==> config.mk <==
export PLATFORM = ihp-sg13g2
export DESIGN_NAME = axis_serializer
export DESIGN_NICKNAME = d
export VERILOG_FILES = /design/src/rtl/axis_serializer.sv
export SDC_FILE = /design/constraint.sdc
export NUM_CORES = 1
export LEC_CHECK = 0
export ABC_CLOCK_PERIOD_IN_PS = 800
export BUFFER_PORTS_ARGS = -buffer_cell sg13g2_buf_2
export CAP_MARGIN = 20
export CORE_UTILIZATION = 30
export CTS_CLUSTER_SIZE = 6
export DETAILED_ROUTE_END_ITERATION = 8
export MAX_ROUTING_LAYER = Metal4
export PLACE_DENSITY_LB_ADDON = 0.2
export RECOVER_POWER = 25
export SYNTH_ARGS = -nofsm -noshare
export SYNTH_HDL_FRONTEND = slang
export SYNTH_SLANG_ARGS = --single-unit
==> constraint.sdc <==
create_clock -name clk -period 0.8 [get_ports clk]
set_input_delay 0.04 -clock clk [delete_from_list [all_inputs] [get_ports clk]]
set_output_delay 0.04 -clock clk [all_outputs]
set_load 0.02 [all_outputs]
==> src/rtl/axis_serializer.sv <==
// axis_serializer: wide-to-narrow AXI-Stream width converter.
// A wide word of DATA_NB lanes is captured in one handshake and replayed one
// lane per beat downstream, lane 0 first, with back-to-back words and no
// bubbles when the consumer never stalls.

// Per-lane holding register. Its output is zeroed unless this lane is the one
// the token points at, so the top can OR the lanes together into down_data.
module axis_serializer_lane #(
  parameter int DATA_WIDTH = 8
) (
  input  logic                  clk,
  input  logic                  rst,
  input  logic                  load,
  input  logic [DATA_WIDTH-1:0] din,
  input  logic                  sel,
  output logic [DATA_WIDTH-1:0] dout
);

  logic [DATA_WIDTH-1:0] q;

  // capture the lane on every upstream transfer; cleared on reset
  always_ff @(posedge clk or posedge rst) begin
    if (rst)       q <= '0;
    else if (load) q <= din;
  end

  assign dout = sel ? q : '0;

endmodule

module axis_serializer #(
  parameter int DATA_NB    = 3,
  parameter int DATA_WIDTH = 8
) (
  input  logic                          clk,
  input  logic                          rst,
  input  logic [DATA_NB*DATA_WIDTH-1:0] up_data,
  input  logic                          up_valid,
  output logic                          up_ready,
  output logic [DATA_WIDTH-1:0]         down_data,
  output logic                          down_valid,
  input  logic                          down_ready
);

  // Holding register occupancy: EMPTY takes a word, FULL replays its lanes.
  typedef enum logic {S_EMPTY = 1'b0, S_FULL = 1'b1} state_t;

  localparam logic [DATA_NB-1:0] TOKEN_LANE0 = DATA_NB'(1);

  state_t                                state_q, state_d;
  logic [DATA_NB-1:0]                    token_q, token_d;
  logic [DATA_NB-1:0][DATA_WIDTH-1:0]    lane_in;
  logic [DATA_NB-1:0][DATA_WIDTH-1:0]    lane_out;
  logic                                  serial_valid;
  logic                                  last_lane;
  logic                                  up_xfer;
  logic                                  down_beat;

  assign serial_valid = (state_q == S_FULL);
  assign last_lane    = token_q[DATA_NB-1];
  assign down_beat    = serial_valid & down_ready;
  assign up_xfer      = up_valid & up_ready;

  // A new word can enter when empty, or when the last lane leaves this cycle,
  // which is what keeps back-to-back words bubble-free.
  assign up_ready   = ~rst & (~serial_valid | (down_ready & last_lane));
  assign down_valid = serial_valid;

  // Lane registers, one instance per lane, all loaded together.
  for (genvar k = 0; k < DATA_NB; k++) begin : g_lane
    assign lane_in[k] = up_data[k*DATA_WIDTH +: DATA_WIDTH];

    axis_serializer_lane #(
      .DATA_WIDTH (DATA_WIDTH)
    ) u_lane (
      .clk  (clk),
      .rst  (rst),
      .load (up_xfer),
      .din  (lane_in[k]),
      .sel  (token_q[k]),
      .dout (lane_out[k])
    );
  end

  // down_data: OR of the masked lanes; only the token-selected lane is nonzero.
  always_comb begin
    down_data = '0;
    for (int k = 0; k < DATA_NB; k++) down_data = down_data | lane_out[k];
  end

  // State and token registers
  always_ff @(posedge clk or posedge rst) begin
    if (rst) begin
      state_q <= S_EMPTY;
      token_q <= TOKEN_LANE0;
    end else begin
      state_q <= state_d;
      token_q <= token_d;
    end
  end

  // Next state / token: a load always wins over the last-lane drain.
  always_comb begin
    state_d = state_q;
    token_d = token_q;
    if (up_xfer) begin
      state_d = S_FULL;
      token_d = TOKEN_LANE0;
    end else if (down_beat) begin
      if (last_lane) begin
        state_d = S_EMPTY;
        token_d = TOKEN_LANE0;
      end else begin
        token_d = token_q << 1;
      end
    end
  end

endmodule

# Word-level counts from Yosys, hierarchy flattened
# Cells that the tools add are included.
# Widths: inputs -> output; s select.
dict set report word_totals {
  out_inout_bits 10
  reg_bits 28
  inputBits 28
  wordCells 26
}
dict set report op_classes {
  n_bitwise 9
  n_reduce_logical 3
  n_mux 9
}
# cell count
set ops {}
lappend ops {{$mux 8} 3}
lappend ops {{$or 8x8->8} 2}
lappend ops {{$mux 3} 3}
lappend ops {{$and 1x1->1} 4}
lappend ops {{$reduce_bool 2->1} 2}
lappend ops {{$mux 1} 3}
lappend ops {{$not 1->1} 2}
lappend ops {{$reduce_and 2->1} 1}
lappend ops {{$or 1x1->1} 1}

# Depth between registers and ports, before layout
dict set report logic_depth {
  word_depth 6
  ltp_mapped 4
  depth_no_buf 3
}

# Cells and area by module
# Synthesis repeated with hierarchy kept, for this count alone.
dict set report unflattened {
  hier_cells 111
  area_unflattened_um2 2460.3
}
# module instances seq_area_each_um2 area_per_inst_um2 cells_each
set modules_own_cells {}
lappend modules_own_cells {axis_serializer_lane 3 391.9 660.4 26}
lappend modules_own_cells {axis_serializer 1 196.0 479.0 33}

# Worst setup path before layout
# Ideal clock, no wire load.
dict set report synth_path {
  path_kind {register to register}
  start {register state_q, in the netlist down_valid}
  end {register g_lane[1].u_lane.q[2]}
  setup_time_ps 122
  slack_ps -105
  path_stages_with_launch 5
  required_time_ps 678
  arrival_time_ps 783
  n_path_buf 2
  period_less_slack_ps 905
  path_cell_list {dfrbpq_1 buf_2 a21oi_2 buf_8 mux2_1}
}
dict set report synth_via {
  elab_chain_cells 4
}
# item line
set synth_rtl {}
lappend synth_rtl {{from (decl)} 50} ;# state_t state_q, state_d;
lappend synth_rtl {{from (signal assigned)} 97} ;# state_q <= state_d;
lappend synth_rtl {{$not 1->1} 66} ;# assign up_ready = ~rst & (~serial_valid | (down_ready & last_lane));
lappend synth_rtl {{$or 1x1->1} 66}
lappend synth_rtl {{$and 1x1->1} 66}
lappend synth_rtl {{$and 1x1->1} 62} ;# assign up_xfer = up_valid & up_ready;
lappend synth_rtl {{to (signal assigned)} 24} ;# else if (load) q <= din;
lappend synth_rtl {{to (decl)} 19} ;# logic [DATA_WIDTH-1:0] q;
# Every way passes these cells.
# A chain may end at the register's enable or synchronous reset.

# Worst setup path after layout
dict set report layout_path {
  start {register token_q[2]}
  end {output down_data[3]}
}
dict set report layout_via {
  elab_chain_cells 2
}
# item line
set layout_rtl {}
lappend layout_rtl {{from (decl)} 51} ;# logic [DATA_NB-1:0] token_q, token_d;
lappend layout_rtl {{from (signal assigned)} 98} ;# token_q <= token_d;
lappend layout_rtl {{$mux 8} 27} ;# assign dout = sel ? q : '0;
lappend layout_rtl {{$or 8x8->8} 88} ;# for (int k = 0; k < DATA_NB; k++) down_data = down_data | lane_out[k];
lappend layout_rtl {{to (decl)} 40} ;# output logic [DATA_WIDTH-1:0] down_data,
# Every way passes these cells.

==> flow_summary_export.csv <==
group,metric,value,unit
critical_path,endpoint_kind,"output pin",
global_routing,grt_pass1_vias,1063,
drt,ant_nets,0,
synthesis,syn_area,0.002297,mm2
critical_path,critPathLaunchType,"flip-flop",
die,core_area,0.007225,mm2
pwr,leakage,277.7,nW
die,dieHeight,122.5,um
die,design.die.area,0.01501,mm2
layout,drive_gt1_frac,0.4059,
placed_design,post-place-ws,-0.03086,ns
critical_path,cp.arrival,0.82,ns
sta,grt_setup_unrepaired,"yes",
placed_design,dp_hpwl,3410,um
die,rows,22,
critical_path,slowest_delay,0.20,ns
placed_design,gp_congestion,0.6035,
global_routing,grt_antenna_before_repair,0,
sta,drv_fanout,0,
clocking,clockBufferDepth,2,
die,tap_cells,0,
clocking,cts_tree,"built",
global_routing,grt_pass1_wl,6962,um
clocking,cts_made_buffers,5,
synthesis,post_synth_num_cell_types,17,
pwr,irDropWorstVdd,0.02796,V
critical_path,criticalPathCategory,"reg2out",
placed_design,port_buffers,37,
drt,viasPerCell,5.376,
hold_path,min-delay-path-class,"in2reg",
layout,fin_util,0.4242,
critical_path,worstPathCellList,"buf_8, buf_16, a22oi_1, o21ai_1, buf_2",
drt,drcViolationCount,0,
sta,max_freq,1.159,GHz
sta,hold_slack,0.02538,ns
job,maxCapViolations,0,
die,fp.dieW,122.5,um
critical_path,crit_end,"down_data[3]",
sta,setup_viol,22,
sta,drv_slew,0,
global_routing,grt.overflow.total,0,
layout,layout_commonest_cell,"buf_2",
clocking,clk_latency,0.20,ns
die,initial_utilization,0.3179,
synthesis,syn_inst,104,
sta,final.min_clock_period,0.8625,ns
clocking,ctsHoldBuffers,0,
critical_path,rr_endpoint,"g_lane[2].u_lane.q[6]$_DFFE_PP0P_",
layout,syn2layout_area_growth,33.41,%
layout,nNetsFinal,197,
global_routing,grt_max_degree,9,
clocking,cts.reportedPaths.clkPinSlew,0.05,ns
critical_path,crit_start,"token_q[2]$_DFFE_PP0P_",
critical_path,path_max_fanout,7,
drt,routedWlPerCell,26.28,um
sta,fin_ws,-0.06249,ns
critical_path,r2r_slack,-0.03,ns
die,io_pins,38,
synthesis,ys_seq_elements,28,
drt,wl,4467,um
synthesis,syn_nets,132,
clocking,cts_max_level,2,
clocking,cts.sinks,28,
pwr,power_density,1812,mW/mm2
global_routing,track_usage,0.05785,
clocking,clockRootBuffer,"buf_4",
sta,worst_pin_slew,0.1933,ns
sta,period_share,1.078,
synthesis,syn_area_per_cell,22.09,um2
critical_path,crit_required,0.76,ns
sta,skew,0.005507,ns
drt,dr.pass1.iters,4,
status,outcome,"finished with violations",
status,violations,"negative setup slack",
drt,dr.first_iter.drc_count,29,
synthesis,yosysSeqAreaShare,0.5972,
sta,relSlewSlack,0.9229,
sta,hold_viol,0,
layout,n_antenna_cell,0,
synthesis,synth_warnings,1,
layout,final_cell_mix,"buf_2 (42), dfrbpq_1 (24), mux2_1 (20), buf_1 (16)",
critical_path,worstRegToRegCells,5,
critical_path,r2r-start,"token_q[2]$_DFFE_PP0P_",
drt,vias,914,
critical_path,slowest_stage,"dfrbpq_2",
==> Yosys cell counts (all sizes together) <==
library cell | number | area, um2
buf | 6 | 78.02
nand2 | 5 | 36.29
nor2b | 3 | 27.22
a21oi | 6 | 59.88
inv | 9 | 48.99
nand2b | 4 | 41.73
a221oi | 1 | 14.52
o21ai | 9 | 81.65
a22oi | 7 | 75.94
and2 | 2 | 18.14
dfrbpq | 28 | 1372
mux2 | 24 | 442.7
==> layer usage <==
| layer | vias up | track usage | wire length [um] |
|---|---|---|---|
| Metal1 | 515 | - | - |
| Metal2 | 393 | 0.1053 | 2446 |
| Metal3 | 6 | 0.06565 | 2005 |
| Metal4 | 0 | 0 | 15 |
| Metal5 | - | - | 0 |
==> report_power, final <==
group          switching, mW  total [mW]  internal [mW]
sequential             0.275        3.11           2.84
combinational          0.808        1.87           1.06
clock                  0.295       0.569          0.273
==> critical path: cells and delay by family, from the launching register on <==
kind            cells  cell delay [ns]
flops               1             0.20
compound gates      2             0.15
buf+inv             3             0.27
==> kinds of logic (layout without fill, tap and decap cells) <==
group | after synthesis | in the layout | synth area share
compound gates | 23 | 23 | 0.1010
buf+inv | 15 | 81 | 0.05530
flops | 28 | 28 | 0.5972
mux | 24 | 24 | 0.1928
simple gates | 14 | 14 | 0.05372
==> how the worst min path moves through the flow <==
stage | startpoint | end | slack [ns] | cells after the start
6_report | up_data[12] | g_lane[1].u_lane.q[4]$_DFFE_PP0P_ | 0.03 | 2
3_5_place_dp | up_data[10] | g_lane[1].u_lane.q[2]$_DFFE_PP0P_ | 0.23 | 2
3_3_place_gp | up_data[6] | g_lane[0].u_lane.q[6]$_DFFE_PP0P_ | 0.23 | 2
4_1_cts | up_data[12] | g_lane[1].u_lane.q[4]$_DFFE_PP0P_ | 0.02 | 2
2_1_floorplan | rst | up_ready | 0.14 | 1
5_1_grt | up_data[4] | g_lane[0].u_lane.q[4]$_DFFE_PP0P_ | 0.01 | 2
==> metrics by stage <==
stage / setup TNS [ns] / std cells / instance area [um2] / power (mW)
global placement: -0.06688 / 156 / 2818 / 4.755
global route: -1.524 / 170 / 3065 / 5.878
detailed placement: -0.2953 / 156 / 2818 / 4.780
floorplan: -1.249 / 104 / 2313 / 4.149
CTS: -0.5806 / 166 / 2994 / 5.488
finish: -0.3620 / 170 / 3065 / 5.553
==> cell type report <==
type                       instances  area, um2
fill                             463       4160
timing repair buffer              64      731.2
inverter                           9      48.99
sequential                        28       1379
multi-input combinational         61      811.0
clock buffer                       8      94.35
==> flip-flops by register name, indices dropped and copies added, names as in the netlist <==
name	flops
g_lane.u_lane.q	24
token_q	3
down_valid	1
==> repair_timing <==
item	4_1_cts	5_1_grt
pin swaps	3	7
gates cloned	0	0
setup endpoints to repair	27	31
gates resized for setup	13	7
setup buffers	2	4
(Power assumes the default switching activity.)
